==> config.mk <==
export PLATFORM = asap7
export DESIGN_NAME = mc_control_fsm_flat
export DESIGN_NICKNAME = d
export VERILOG_FILES = /design/src/rtl/mc_control_fsm_if.sv /design/src/rtl/mc_control_fsm.sv /design/src/flat_wrapper.sv
export SDC_FILE = /design/constraint.sdc
export NUM_CORES = 1
export LEC_CHECK = 0
export CAP_MARGIN = 20
export CORE_MARGIN = 1.5
export CORE_UTILIZATION = 50
export CORNER = TC
export CTS_CLUSTER_SIZE = 12
export DETAILED_ROUTE_END_ITERATION = 7
export DONT_BUFFER_PORTS = 1
export PLACE_DENSITY = 0.67
export SETUP_SLACK_MARGIN = 10.0
export SLEW_MARGIN = 20
export SYNTH_ARGS = -nofsm -noshare
export SYNTH_HDL_FRONTEND = slang
export SYNTH_SLANG_ARGS = --single-unit
==> constraint.sdc <==
# times in ps, capacitances in fF
create_clock -name CLK -period 315 [get_ports CLK]
set_input_delay 15.75 -clock CLK [delete_from_list [all_inputs] [get_ports CLK]]
set_output_delay 15.75 -clock CLK [all_outputs]
set_load 1 [all_outputs]
==> src/rtl/mc_control_fsm_if.sv <==
// Control bundle between the multicycle sequencer and the MIPS datapath.
// The sequencer is the master; the datapath and IR are the slave.
interface mc_control_fsm_if;
   logic [5:0] Opcode;
   logic [5:0] Funct;
   logic       Zero;
   logic       MemReady;
   logic       PCEn;
   logic       IorD;
   logic       MemWrite;
   logic       IRWrite;
   logic       RegDst;
   logic       MemtoReg;
   logic       RegWrite;
   logic       ALUSrcA;
   logic [1:0] ALUSrcB;
   logic [1:0] PCSrc;
   logic [2:0] ALUControl;
   logic       IllegalOp;

   modport master (
      input  Opcode, Funct, Zero, MemReady,
      output PCEn, IorD, MemWrite, IRWrite, RegDst, MemtoReg,
      output RegWrite, ALUSrcA, ALUSrcB, PCSrc, ALUControl, IllegalOp
   );

   modport slave (
      output Opcode, Funct, Zero, MemReady,
      input  PCEn, IorD, MemWrite, IRWrite, RegDst, MemtoReg,
      input  RegWrite, ALUSrcA, ALUSrcB, PCSrc, ALUControl, IllegalOp
   );
endinterface

==> src/rtl/mc_control_fsm.sv <==
// Multicycle MIPS control sequencer: Moore FSM with registered
// per-state controls, stalling every memory state on MemReady.
module mc_control_fsm #(
   parameter int STATE_W = 4
) (
   input  logic            CLK,
   input  logic            RST,
   mc_control_fsm_if.master bus
);

   typedef enum logic [STATE_W-1:0] {
      FETCH, DECODE, MEMADR, MEMRD, MEMWB, MEMWR,
      EXEC, ALUWB, BRANCH, ADDIEX, ADDIWB, JUMP
   } state_t;

   localparam logic [5:0] OP_R    = 6'b000000;
   localparam logic [5:0] OP_LW   = 6'b100011;
   localparam logic [5:0] OP_SW   = 6'b101011;
   localparam logic [5:0] OP_BEQ  = 6'b000100;
   localparam logic [5:0] OP_ADDI = 6'b001000;
   localparam logic [5:0] OP_J    = 6'b000010;

   localparam logic [2:0] ALU_ADD = 3'b010;
   localparam logic [2:0] ALU_SUB = 3'b110;
   localparam logic [2:0] ALU_AND = 3'b000;
   localparam logic [2:0] ALU_OR  = 3'b001;
   localparam logic [2:0] ALU_SLT = 3'b111;

   localparam logic [1:0] SEL_ADD = 2'd0;
   localparam logic [1:0] SEL_SUB = 2'd1;
   localparam logic [1:0] SEL_FN  = 2'd2;

   typedef struct packed {
      logic       iord;
      logic       memwrite;
      logic       regdst;
      logic       memtoreg;
      logic       regwrite;
      logic       alusrca;
      logic [1:0] alusrcb;
      logic [1:0] pcsrc;
      logic [1:0] alusel;
      logic       fetch;
      logic       dec;
      logic       br;
      logic       jmp;
   } ctl_t;

   state_t state_q;
   state_t nxt;
   ctl_t   ctl_q;
   logic   run;

   function automatic logic legal(input logic [5:0] op);
      return op == OP_R || op == OP_LW || op == OP_SW ||
             op == OP_BEQ || op == OP_ADDI || op == OP_J;
   endfunction

   function automatic state_t next_of(
      input state_t     s,
      input logic [5:0] op,
      input logic       rdy
   );
      state_t n;
      n = FETCH;
      case (s)
         FETCH:  n = rdy ? DECODE : FETCH;
         DECODE: begin
            unique case (1'b1)
               op == OP_LW,
               op == OP_SW:   n = MEMADR;
               op == OP_R:    n = EXEC;
               op == OP_BEQ:  n = BRANCH;
               op == OP_ADDI: n = ADDIEX;
               op == OP_J:    n = JUMP;
               default:       n = FETCH;
            endcase
         end
         MEMADR: n = (op == OP_LW) ? MEMRD : MEMWR;
         MEMRD:  n = rdy ? MEMWB : MEMRD;
         MEMWR:  n = rdy ? FETCH : MEMWR;
         EXEC:   n = ALUWB;
         ADDIEX: n = ADDIWB;
         default: n = FETCH;
      endcase
      return n;
   endfunction

   function automatic ctl_t out_of(input state_t s);
      ctl_t c;
      c = '0;
      c.alusel = SEL_ADD;
      case (s)
         FETCH: begin
            c.alusrcb = 2'b01;
            c.fetch   = 1'b1;
         end
         DECODE: begin
            c.alusrcb = 2'b11;
            c.dec     = 1'b1;
         end
         MEMADR, ADDIEX: begin
            c.alusrca = 1'b1;
            c.alusrcb = 2'b10;
         end
         MEMRD: c.iord = 1'b1;
         MEMWB: begin
            c.memtoreg = 1'b1;
            c.regwrite = 1'b1;
         end
         MEMWR: begin
            c.iord     = 1'b1;
            c.memwrite = 1'b1;
         end
         EXEC: begin
            c.alusrca = 1'b1;
            c.alusel  = SEL_FN;
         end
         ALUWB: begin
            c.regdst   = 1'b1;
            c.regwrite = 1'b1;
         end
         BRANCH: begin
            c.alusrca = 1'b1;
            c.alusel  = SEL_SUB;
            c.pcsrc   = 2'b01;
            c.br      = 1'b1;
         end
         ADDIWB: c.regwrite = 1'b1;
         JUMP: begin
            c.pcsrc = 2'b10;
            c.jmp   = 1'b1;
         end
         default: c = '0;
      endcase
      return c;
   endfunction

   function automatic logic [2:0] funct_alu(input logic [5:0] fn);
      logic [2:0] a;
      case (fn)
         6'b100010: a = ALU_SUB;
         6'b100100: a = ALU_AND;
         6'b100101: a = ALU_OR;
         6'b101010: a = ALU_SLT;
         default:   a = ALU_ADD;
      endcase
      return a;
   endfunction

   assign nxt = next_of(state_q, bus.Opcode, bus.MemReady);

   // Advance state and register the controls of the state being entered.
   always_ff @(posedge CLK or negedge RST) begin
      if (!RST) begin
         state_q <= FETCH;
         ctl_q   <= out_of(FETCH);
      end else begin
         state_q <= nxt;
         ctl_q   <= out_of(nxt);
      end
   end

   // Enables are killed during reset and in any unused encoding.
   assign run = RST & (state_q <= JUMP);

   assign bus.PCEn = run & ((ctl_q.fetch & bus.MemReady) |
                            (ctl_q.br & bus.Zero) | ctl_q.jmp);
   assign bus.IRWrite   = run & ctl_q.fetch & bus.MemReady;
   assign bus.MemWrite  = run & ctl_q.memwrite;
   assign bus.RegWrite  = run & ctl_q.regwrite;
   assign bus.IllegalOp = run & ctl_q.dec & ~legal(bus.Opcode);
   assign bus.IorD      = ctl_q.iord;
   assign bus.RegDst    = ctl_q.regdst;
   assign bus.MemtoReg  = ctl_q.memtoreg;
   assign bus.ALUSrcA   = ctl_q.alusrca;
   assign bus.ALUSrcB   = ctl_q.alusrcb;
   assign bus.PCSrc     = ctl_q.pcsrc;
   assign bus.ALUControl =
      (ctl_q.alusel == SEL_SUB) ? ALU_SUB :
      (ctl_q.alusel == SEL_FN)  ? funct_alu(bus.Funct) : ALU_ADD;

endmodule

==> src/flat_wrapper.sv <==
// flat-port wrapper written by rule: the top's interface ports become plain ports
module mc_control_fsm_flat 
#(
   parameter int STATE_W = 4
)
  (CLK, RST, bus_Opcode, bus_Funct, bus_Zero, bus_MemReady, bus_PCEn, bus_IorD, bus_MemWrite, bus_IRWrite, bus_RegDst, bus_MemtoReg, bus_RegWrite, bus_ALUSrcA, bus_ALUSrcB, bus_PCSrc, bus_ALUControl, bus_IllegalOp);
  mc_control_fsm_if bus_i ();
  input  logic CLK;
  input  logic RST;
  input wire logic [$bits(bus_i.Opcode)-1:0] bus_Opcode;
  input wire logic [$bits(bus_i.Funct)-1:0] bus_Funct;
  input wire logic [$bits(bus_i.Zero)-1:0] bus_Zero;
  input wire logic [$bits(bus_i.MemReady)-1:0] bus_MemReady;
  output wire logic [$bits(bus_i.PCEn)-1:0] bus_PCEn;
  output wire logic [$bits(bus_i.IorD)-1:0] bus_IorD;
  output wire logic [$bits(bus_i.MemWrite)-1:0] bus_MemWrite;
  output wire logic [$bits(bus_i.IRWrite)-1:0] bus_IRWrite;
  output wire logic [$bits(bus_i.RegDst)-1:0] bus_RegDst;
  output wire logic [$bits(bus_i.MemtoReg)-1:0] bus_MemtoReg;
  output wire logic [$bits(bus_i.RegWrite)-1:0] bus_RegWrite;
  output wire logic [$bits(bus_i.ALUSrcA)-1:0] bus_ALUSrcA;
  output wire logic [$bits(bus_i.ALUSrcB)-1:0] bus_ALUSrcB;
  output wire logic [$bits(bus_i.PCSrc)-1:0] bus_PCSrc;
  output wire logic [$bits(bus_i.ALUControl)-1:0] bus_ALUControl;
  output wire logic [$bits(bus_i.IllegalOp)-1:0] bus_IllegalOp;
  assign bus_i.Opcode = bus_Opcode;
  assign bus_i.Funct = bus_Funct;
  assign bus_i.Zero = bus_Zero;
  assign bus_i.MemReady = bus_MemReady;
  assign bus_PCEn = bus_i.PCEn;
  assign bus_IorD = bus_i.IorD;
  assign bus_MemWrite = bus_i.MemWrite;
  assign bus_IRWrite = bus_i.IRWrite;
  assign bus_RegDst = bus_i.RegDst;
  assign bus_MemtoReg = bus_i.MemtoReg;
  assign bus_RegWrite = bus_i.RegWrite;
  assign bus_ALUSrcA = bus_i.ALUSrcA;
  assign bus_ALUSrcB = bus_i.ALUSrcB;
  assign bus_PCSrc = bus_i.PCSrc;
  assign bus_ALUControl = bus_i.ALUControl;
  assign bus_IllegalOp = bus_i.IllegalOp;
  mc_control_fsm #(.STATE_W(STATE_W)) u_core (.CLK(CLK), .RST(RST), .bus(bus_i));
endmodule
==> impl_summary.log, run 1 <==
INFO  metric outcome = complete, no violations
INFO  metric mappedNetlistArea = 16.3 sq um
INFO  metric synth_area_leaders = DFFASRHQNx1_ASAP7_75t_R 39%, AND3x1_ASAP7_75t_R 7.5%, INVx1_ASAP7_75t_R 5.4%, NOR2x1_ASAP7_75t_R 4.3%, AND2x2_ASAP7_75t_R 3.7%
INFO  metric start_util = 0.534
INFO  metric slew_headroom = 0.709
INFO  metric netlist-cell-type-count = 34
INFO  metric synth-compound-area-share = 0.154
INFO  metric hp-class = in2reg
INFO  metric grt_first_pass_wirelength = approximately 520 um
INFO  metric chipWidth = 8.72 um
INFO  metric cell_count_after_synthesis = 129
INFO  metric placementRows = 20
INFO  metric setup_viol = 0
INFO  metric timing_max_transition_violations_final = 0
INFO  metric numClockSinks = 17
INFO  metric post_dp_cell_area = 17.6 sq um
INFO  metric synth.ff_latch_count = 17
INFO  metric wl_per_cell = 1.68 um
INFO  metric clock_tree.htree_level_count = 1
INFO  metric globalRoute.busiestLayer = M2
INFO  metric via_count = between 1,000 and 1,500
INFO  metric groute.layer.m3.usage = 0.0951
INFO  metric clock-skew-final = 3.45 ps
INFO  metric crit_path_max_fanout = 7
INFO  metric cts.clk_slew.worst_paths = 29 ps
INFO  metric grt_util_m2 = 0.116
INFO  metric dieHeight = 8.72 um
INFO  metric synthAdderAreaFrac = 0
INFO  metric maximum_frequency_from_static_timing_analysis = 3380 MHz
INFO  metric worstSetupPathType = reg2reg
INFO  metric power_per_cell_area = 6060 nW/um^2
INFO  metric cts_buffers = 3
INFO  metric fraction_of_the_yosys_area_taken_by_sequential_cells = 0.394
INFO  metric finalCritPeriodShare = 0.939
INFO  metric detailedPlacementHpwl = 251 um
INFO  metric postRouteAntennaNets = 0
INFO  metric first_iter_violations = 42
INFO  metric finalWorstPathRequiredPeriod = 296 ps
INFO  metric gates_resized_cts_repair = 0
INFO  metric post_synth_and_or_nand_nor_area_fraction = 0.310
INFO  metric cts_tree = built
INFO  metric design.die.area = approximately 76 sq um
INFO  metric detail_route.first_pass.iterations = 2
INFO  metric hold_viol = 0
INFO  metric io_pins = 32
INFO  metric maximum_number_of_pins_on_one_net_before_global_route_repair = 16
INFO  metric ctsRootBufferMaster = BUFx2_ASAP7_75t_R
INFO  metric post_route_cells_drive_above_1_share = 0.288
INFO  metric routabilityCongestion = ~0.49
INFO  metric drc = 0
INFO  metric endpoint_required_time_on_the_critical_path = 346 ps
INFO  metric max_slew.worst_pin.slew = 93.0 ps
INFO  metric synth_xor_area_frac = 0.00981
INFO  metric synth.avg_cell_area = between 0.1 and 0.15 sq um
INFO  metric synth_top_area_cell = DFFASRHQNx1_ASAP7_75t_R
INFO  metric startpoint_type = register
INFO  metric clock_latency_reported_for_the_late_side_of_the_worst_skew_pair = around 44 ps
INFO  metric grt_setup_unrepaired = false
INFO  metric max-cap-violations = 0
INFO  metric globalRouteTotalUtil = 0.0523
INFO  metric finalSetupTns = 0 ps
INFO  metric synth_warnings = 1
INFO  metric grtUsagem4 = 0.0270
INFO  metric num_antenna_cells = 0
INFO  metric arrival = 327 ps
INFO  metric grt_pass1_vias = between 1,000 and 1,500
INFO  metric power_leakage = 13.3 nW
INFO  metric final.fill_count = about 180
INFO  metric vias_per_cell = roughly 6.3
INFO  metric finish.net_count = between 150 and 200
INFO  metric drt_wl_total = 325 um
INFO  metric finalInstanceArea = 18.7 sq um
INFO  metric buffer_ports.inserted = 0
INFO  metric worst_hold_slack = roughly 1.8 ps
INFO  metric grt-ovfl-total = 0
INFO  metric synth_comb_area_leader = simple AND/OR/NAND/NOR gates
INFO  metric endpoint_kind = register
INFO  metric number_of_buffers_on_the_longest_clock_path = 2
INFO  metric core_area = 30.6 sq um
INFO  metric ir_drop = between 3000 and 4000 uV
INFO  metric area.growth.synth_to_final = 14.3%
INFO  metric synth_top_area_frac = 0.394
## cell usage in the layout (no fill, tap or decap), drive strengths merged, types with 3 or more instances in the layout
cell type,count
NAND2,3
OR4,3
DFFASRHQN,17
TIEHI,17
AND2,8
AO21,8
AND3,15
NOR2,8
OR3,7
INV,24
AND4,5
OA21,5
BUF,18
## cell usage after synthesis (all sizes together)
library cell	n
AND2	8
AND3	15
AND4	5
AND5	1
AO21	8
AO22	1
AO32	1
AOI211	2
AOI221	1
BUF	10
DFFASRHQN	17
INV	24
NAND2	3
NAND3	1
NOR2	8
OA21	5
OA211	2
OAI21	1
OAI22	1
OR2	2
OR3	7
OR4	3
OR5	1
TIEHI	1
XNOR2	1
## stage by stage
stage,utilization,std cells,worst slack (ps),power (mW)
finish,0.610,193,19.2,0.113
global route,0.610,193,10.3,0.118
CTS,0.607,192,16.4,0.112
detailed placement,0.576,179,24.2,0.0780
global placement,0.576,179,28.4,0.0776
floorplan,-,145,42.2,0.0780
## path summary, 6_finish.rpt
check                                       start                   to  slack (ps)  cells past startpoint
max in group asynchronous                     RST    u_core.state_q[3]         247                      5
worst min-delay path                 bus_MemReady      u_core.ctl_q[3]           2                      3
worst min register to register  u_core.state_q[3]  u_core.bus.MemtoReg          92                      2
worst max register to register  u_core.state_q[2]   u_core.bus.ALUSrcA          19                      7
worst max-delay path            u_core.state_q[2]   u_core.bus.ALUSrcA          19                      7
min in group asynchronous                     RST      u_core.ctl_q[3]           6                      4
## what timing repair did
action | CTS | global route
setup endpoints to repair | 0 | 2
endpoints found under the hold margin | 21 | 0
setup buffers | 0 | 1
hold buffers | 9 | 0
## layout make-up
type / count / area (sq um) / area share
Timing Repair Buffer: 14 / 1.09 / 0.0585
Clock buffer: 4 / 0.292 / 0.0156
Tie cell: 17 / 0.744 / 0.0398
Tap cell: 40 / 1.17 / 0.0625
Multi-Input combinational cell: 77 / 7.76 / 0.415
Inverter: 24 / 1.18 / 0.0632
Sequential cell: 17 / 6.44 / 0.345
## logic make-up (layout without fill, tap and decap cells)
group | Yosys count | after routing
XOR/XNOR | 1 | 1
other | 1 | 17
AO/OA/AOI/OAI | 22 | 22
AND/OR/NAND/NOR | 54 | 54
flip-flops | 17 | 17
buffers and inverters | 34 | 42
## registers in the layout (all words and copies together) (netlist names)
register	count
u_core.bus.ALUSrcA	1
u_core.bus.MemtoReg	1
u_core.bus.RegDst	1
u_core.bus.ALUSrcB	2
u_core.bus.IorD	1
u_core.state_q	4
u_core.ctl_q	7
## power by group
part	switching [mW]	leakage [nW]	total [mW]	internal [mW]
Combinational	0.0177	10.5	0.0331	0.0154
Clock	0.0192	0.273	0.0321	0.0130
Sequential	0.00235	2.59	0.0479	0.0455
## worst max-delay path, cell delays in order, from the launching register on
cell	delay (ps)
DFFASRHQNx1_ASAP7_75t_R	84
BUFx3_ASAP7_75t_R	33
AND4x1_ASAP7_75t_R	31
AO21x1_ASAP7_75t_R	22
AOI221x1_ASAP7_75t_R	41
INVx4_ASAP7_75t_R	21
AND3x1_ASAP7_75t_R	30
OR3x2_ASAP7_75t_R	19
## routing by layer
layer	vias to the layer above	routed length [um]
M1	459	-
M6	0	0
M3	97	150
M2	637	111
M7	-	0
M4	15	46
M5	0	16
No activity file was read; power rests on OpenSTA's default activity.
==> run 2, diff against run 1 <==
CAP_MARGIN = unset   (was 20)
clock period = 330 ps   (was 315 ps; I/O delays follow)
==> run 2 against run 1 <==
Maximum frequency down 4.7%. Critical path type unchanged. First-iteration DRC count down 45%. Worst setup slack better by 0.49 ps. Sequential power down 4%.
==> impl_summary.log, run 2 (synthesized netlist as in run 1, its figures left out) <==
INFO  metric maximum_frequency_from_static_timing_analysis = roughly 3200 MHz
INFO  metric clock_latency_reported_for_the_late_side_of_the_worst_skew_pair = 45 ps
INFO  metric core_area = 30.6 sq um
INFO  metric p_int = 0.0791 mW
INFO  metric endpoint_kind = register
INFO  metric ctsRootBufferMaster = BUFx2_ASAP7_75t_R
INFO  metric io_pins = 32
INFO  metric gates_resized_cts_repair = 0
INFO  metric post_route_cells_drive_above_1_share = 0.278
INFO  metric m2_length = 110 um
INFO  metric detail_route.first_pass.iterations = 4
INFO  metric worst_path_largest_cell_delay = between 90 and 100 ps
INFO  metric first_iter_violations = 23
INFO  metric outcome = complete, no violations
INFO  metric grt_setup_unrepaired = false
INFO  metric power_switching_share = 0.324
INFO  metric sequentialPowerShare = 0.395
INFO  metric drt_wl_total = around 320 um
INFO  metric dr_wl_m3 = 151 um
INFO  metric postRouteAntennaNets = 0
INFO  metric wl_per_cell = 1.68 um
INFO  metric number_of_buffers_on_the_longest_clock_path = 2
INFO  metric timing_max_transition_violations_final = 0
INFO  metric finalSetupTns = 0 ps
INFO  metric area.growth.synth_to_final = 14.0%
INFO  metric finish.net_count = between 150 and 200
INFO  metric detailedPlacementHpwl = 249 um
INFO  metric final_common_cell = INVx1_ASAP7_75t_R
INFO  metric hold-path-cell-count = 3
INFO  metric power.total = between 0.1 and 0.15 mW
INFO  metric vias_per_cell = 6.12
INFO  metric globalRoute.busiestLayer = M2
INFO  metric start_util = 0.534
INFO  metric finalCritPeriodShare = 0.940
INFO  metric largest_reg_flops = 7
INFO  metric timing.rr.start = u_core.state_q[2]
INFO  metric top_register = u_core.ctl_q
INFO  metric grt_util_m2 = 0.107
INFO  metric hold_viol = 0
INFO  metric drc = 0
INFO  metric finalInstanceArea = around 19 sq um
INFO  metric hp-class = in2reg
INFO  metric placementRows = 20
INFO  metric cts_tree = built
INFO  metric power.share.clock = 0.350
INFO  metric endpoint_required_time_on_the_critical_path = 363 ps
INFO  metric max-cap-violations = 0
INFO  metric ir_drop = 3380 uV
INFO  metric m4_routed_wirelength = 42 um
INFO  metric pwr-share-comb = 0.255
INFO  metric dieHeight = 8.72 um
INFO  metric worst_hold_slack = 2.15 ps
INFO  metric startpoint_type = register
INFO  metric via_count = 1,168
INFO  metric cts.repair_timing.setup_buffer_count = 0
INFO  metric finalWorstPathRequiredPeriod = ~310 ps
INFO  metric grt-ovfl-total = 0
INFO  metric groute.layer.m3.usage = 0.102
INFO  metric grt_pass1_vias = about 1,100
INFO  metric holdCritStartpoint = bus_MemReady
INFO  metric numClockSinks = 17
INFO  metric power_leakage = 13.2 nW
INFO  metric cts_buffers = 3
INFO  metric worst_r2r_path_depth = 7
INFO  metric critPathSlowestCell = DFFASRHQNx1_ASAP7_75t_R
INFO  metric num_antenna_cells = 0
INFO  metric arrival = 343 ps
INFO  metric design.die.area = 76.0 sq um
INFO  metric mostFrequentLayoutCells = 20 x INVx1_ASAP7_75t_R, 17 x DFFASRHQNx1_ASAP7_75t_R, 17 x TIEHIx1_ASAP7_75t_R
INFO  metric chipWidth = a little under 9 um
INFO  metric globalRouteTotalUtil = 0.0514
INFO  metric power_per_cell_area = between 6000 and 7000 nW/um^2
INFO  metric routabilityCongestion = 0.503
INFO  metric crit_path_max_fanout = 10
INFO  metric worstSetupPathType = reg2reg
INFO  metric grtUsagem4 = 0.0264
INFO  metric buffer_ports.inserted = 0
INFO  metric cts.clk_slew.worst_paths = 32 ps
INFO  metric maximum_number_of_pins_on_one_net_before_global_route_repair = 16
INFO  metric netSwitchingPower = 0.0379 mW
INFO  metric slew_headroom = 0.709
INFO  metric cp_cell_sequence = INVx2 > AND2x2 > AO21x1 > AOI221x1 > INVx4 > AND3x1 > OR3x2
INFO  metric post_dp_cell_area = 17.6 sq um
INFO  metric setup_viol = 0
INFO  metric grt_first_pass_wirelength = 519 um
INFO  metric max_slew.worst_pin.slew = 93.2 ps
INFO  metric clock_tree.htree_level_count = 1
INFO  metric clock-skew-final = 5.19 ps
INFO  metric cts_hold_buf = 8
INFO  metric crit_path_start = u_core.state_q[2]
## run 2: cell count changes in the layout (fill, tap and decap cells not counted)
cell,previous run,this run
BUFx2_ASAP7_75t_R,13,12
BUFx10_ASAP7_75t_R,0,1
BUFx3_ASAP7_75t_R,5,3
## run 2: worst paths after layout
| check | endpoint | slack [ps] |
|---|---|---|
| worst min-delay path | u_core.state_q[0] | 2 |
| min in group asynchronous | u_core.bus.ALUSrcB[0] | 4 |
| max in group asynchronous | u_core.ctl_q[2] | 263 |
| worst max-delay path | u_core.bus.ALUSrcA | 20 |
| worst max register to register | u_core.bus.ALUSrcA | 20 |
| worst min register to register | u_core.bus.MemtoReg | 95 |
## run 2: through the flow
step | cells | setup slack [ps] | util
after floorplan | 145 | 57.2 | -
after global placement | 178 | 30.3 | 0.573
after detailed placement | 178 | 27.1 | 0.573
after CTS | 190 | 24.5 | 0.606
after global routing | 191 | 10.8 | 0.609
final | 191 | 19.7 | 0.609
## run 2: power by group through the flow
| stage | clock, mW | sequential, mW | combinational (mW) |
|---|---|---|---|
| 2_1_floorplan | 0 | 0.0459 | 0.0286 |
| 3_3_place_gp | 0 | 0.0475 | 0.0265 |
| 3_5_place_dp | 0 | 0.0475 | 0.0267 |
| 4_1_cts | 0.0412 | 0.0462 | 0.0296 |
| 5_1_grt | 0.0428 | 0.0464 | 0.0315 |
| 6_report | 0.0410 | 0.0462 | 0.0299 |
## run 2: critical path: cells and delay by family, from the launching register on
family / cells / cell delay, ps
DFF: 1 / 99
and+or+nand+nor: 3 / 79
buffers and inverters: 2 / 52
AOI/OAI and AO/OA: 2 / 66
## run 2: final cells by class
class	instances	area (sq um)
Sequential cell	17	6.44
Clock buffer	4	0.423
Inverter	24	1.18
Tie cell	17	0.744
Fill cell	179	12.0
Tap cell	40	1.17
Timing Repair Buffer	12	0.919
Multi-Input combinational cell	77	7.76
## run 2: per-layer routing
layer	vias up	share of wire
M7	-	0
M6	0	0
M5	0	0.053
M4	20	0.13
M3	90	0.47
M2	603	0.34
M1	455	-
==> run 3, diff against run 2 <==
BUFFER_PORTS_ARGS = -buffer_cell BUFx4_ASAP7_75t_R   (was unset)
DONT_BUFFER_PORTS = unset   (was 1)
PLACE_DENSITY = 0.75   (was 0.67)
clock period = 348 ps   (was 330 ps; I/O delays follow)
==> run 3 against run 2 <==
Worst hold slack gained 5.5 ps. Wire length grew 7.2%. Die area is the same. Register-to-register slack gained 12 ps. Maximum frequency shrank 1.8%. Critical path depth is the same. Sequential share of layout area shrank 4.0 points. Total power shrank 5.1%.
==> impl_summary.log, run 3 (synthesized netlist as in run 1, its figures left out) <==
INFO  metric clock-skew-final = 4.61 ps
INFO  metric top_register = u_core.ctl_q
INFO  metric max_slew.worst_pin.slew = 94.7 ps
INFO  metric final_core_utilization = 0.689
INFO  metric max-cap-violations = 0
INFO  metric drt_wl_total = approximately 340 um
INFO  metric final.fill_count = between 150 and 200
INFO  metric detail_route.first_pass.iterations = 2
INFO  metric grt_setup_unrepaired = false
INFO  metric crit_path_start = u_core.state_q[0]
INFO  metric post_route_cells_drive_above_1_share = 0.374
INFO  metric number_of_buffers_on_the_longest_clock_path = 2
INFO  metric endpoint_required_time_on_the_critical_path = 380 ps
INFO  metric final.setup.worst_slack = 32.2 ps
INFO  metric dieHeight = 8.72 um
INFO  metric postRouteAntennaNets = 0
INFO  metric worst_path_largest_cell_delay = 100 ps
INFO  metric maximum_number_of_pins_on_one_net_before_global_route_repair = 18
INFO  metric setup_viol = 0
INFO  metric timing_max_transition_violations_final = 0
INFO  metric finalWorstPathRequiredPeriod = ~320 ps
INFO  metric numClockSinks = 17
INFO  metric outcome = complete, no violations
INFO  metric cts.clk_slew.worst_paths = ~34 ps
INFO  metric grt_first_pass_wirelength = approximately 550 um
INFO  metric multi_input_comb_area = between 7 and 8 sq um
INFO  metric routabilityCongestion = approximately 0.51
INFO  metric cts.repair_timing.setup_buffer_count = 0
INFO  metric placementRows = 20
INFO  metric finalInstanceArea = between 20 and 25 sq um
INFO  metric worst_r2r_path_depth = 7
INFO  metric finalSetupTns = 0 ps
INFO  metric worstSetupPathType = reg2reg
INFO  metric power_per_cell_area = 5270 nW/um^2
INFO  metric via_count = 1,280
INFO  metric maximum_frequency_from_static_timing_analysis = between 3000 and 4000 MHz
INFO  metric drc = 0
INFO  metric grt_pass1_vias = 1,183
INFO  metric finish.net_count = 191
INFO  metric endpoint_kind = register
INFO  metric buffer_ports.inserted = 31
INFO  metric clock_tree.htree_level_count = 1
INFO  metric slew_headroom = 0.704
INFO  metric area.growth.synth_to_final = 29.0%
INFO  metric chipWidth = 8.72 um
INFO  metric design.die.area = 76.0 sq um
INFO  metric vias_per_cell = 5.98
INFO  metric place_worst_setup_slack = 40.6 ps
INFO  metric hold-path-cell-count = 2
INFO  metric critPathSlowestCell = DFFASRHQNx1_ASAP7_75t_R
INFO  metric detailedPlacementHpwl = 282 um
INFO  metric mostFrequentLayoutCells = 31 x BUFx4_ASAP7_75t_R, 20 x INVx1_ASAP7_75t_R, 17 x DFFASRHQNx1_ASAP7_75t_R, 17 x TIEHIx1_ASAP7_75t_R, 14 x AND3x1_ASAP7_75t_R
INFO  metric ir_drop = between 2000 and 3000 uV
INFO  metric num_antenna_cells = 0
INFO  metric post_dp_cell_area = 20.6 sq um
INFO  metric arrival = 348 ps
INFO  metric finalCritPeriodShare = 0.908
INFO  metric core_area = 30.6 sq um
INFO  metric clock_latency_reported_for_the_late_side_of_the_worst_skew_pair = 47 ps
INFO  metric first_iter_violations = 21
INFO  metric power_leakage = 17.5 nW
INFO  metric hold_viol = 0
INFO  metric start_util = 0.534
INFO  metric worst_hold_slack = 7.65 ps
INFO  metric cp_cell_sequence = INVx5 > AND2x4 > AND4x1 > AOI221x1 > INVx4 > AND3x1 > OR3x2
INFO  metric io_pins = 32
INFO  metric ctsRootBufferMaster = BUFx2_ASAP7_75t_R
INFO  metric wl_per_cell = 1.61 um
INFO  metric timing.rr.start = u_core.state_q[0]
INFO  metric holdCritStartpoint = bus_MemReady
INFO  metric cts_tree = built
INFO  metric crit_path_max_fanout = 9
INFO  metric startpoint_type = register
INFO  metric sequential_cell_area = 6.44 sq um
INFO  metric grt-ovfl-total = 0
INFO  metric final_common_cell = BUFx4_ASAP7_75t_R
INFO  metric rr_endpoint = u_core.bus.ALUSrcA
INFO  metric regToRegSetupSlack = 32 ps
INFO  metric cts_buffers = 3
INFO  metric globalRouteTotalUtil = 0.0552
INFO  metric whs_endpoint = u_core.ctl_q[2]
INFO  metric largest_reg_flops = 7
INFO  metric hp-class = in2reg
run 3: cell count changes in the layout (fill, tap and decap cells not counted):
cell                previous run  this run
INVx4_ASAP7_75t_R              1         2
BUFx3_ASAP7_75t_R              3         2
BUFx10_ASAP7_75t_R             1         0
BUFx2_ASAP7_75t_R             12         5
BUFx4_ASAP7_75t_R              0        31
run 3: worst max path at each step:
stage | endpoint | slack, ps
finish | u_core.bus.ALUSrcA | 32
global route | u_core.bus.ALUSrcA | 22
CTS | u_core.bus.ALUSrcA | 34
detailed placement | u_core.bus.ALUSrcA | 41
global placement | u_core.bus.ALUSrcA | 48
floorplan | u_core.bus.ALUSrcA | 75
run 3: timing repair:
action,CTS,global route
gates resized for setup,0,0
hold buffers,2,0
hold endpoints to repair,17,0
run 3: stage by stage:
| step | cells | power, mW |
|---|---|---|
| 6_report | 214 | 0.111 |
| 3_5_place_dp | 208 | 0.0813 |
| 5_1_grt | 214 | 0.115 |
| 2_1_floorplan | 145 | 0.0706 |
| 4_1_cts | 214 | 0.112 |
| 3_3_place_gp | 208 | 0.0808 |
run 3: critical path, delay by kind of cell (launching register included):
family                 cells  cell delay [ps]
AO/OA/AOI/OAI              1               52
flip-flops                 1              100
AND/OR/NAND/NOR            4              106
buffers and inverters      2               41
run 3: metal layers:
metal,track usage,up-vias,routed length (um)
M1,-,501,-
M2,0.114,671,118
M3,0.115,87,175
M4,0.0127,21,29
M5,0.0263,0,21
M6,0,0,0
M7,0,-,0
run 3: power breakdown:
| part | total, mW | internal, mW | switching, mW |
|---|---|---|---|
| sequential | 0.0443 | 0.0411 | 0.00317 |
| clock | 0.0305 | 0.0103 | 0.0202 |
| combinational | 0.0363 | 0.0185 | 0.0178 |
run 3: layout make-up:
class | instances | share of cell area
Multi-Input combinational cell | 77 | 0.368
Sequential cell | 17 | 0.306
Timing Repair Buffer | 35 | 0.165
Inverter | 24 | 0.0560
Tap cell | 40 | 0.0553
Tie cell | 17 | 0.0353
Clock buffer | 3 | 0.0104
Clock inverter | 1 | 0.00415
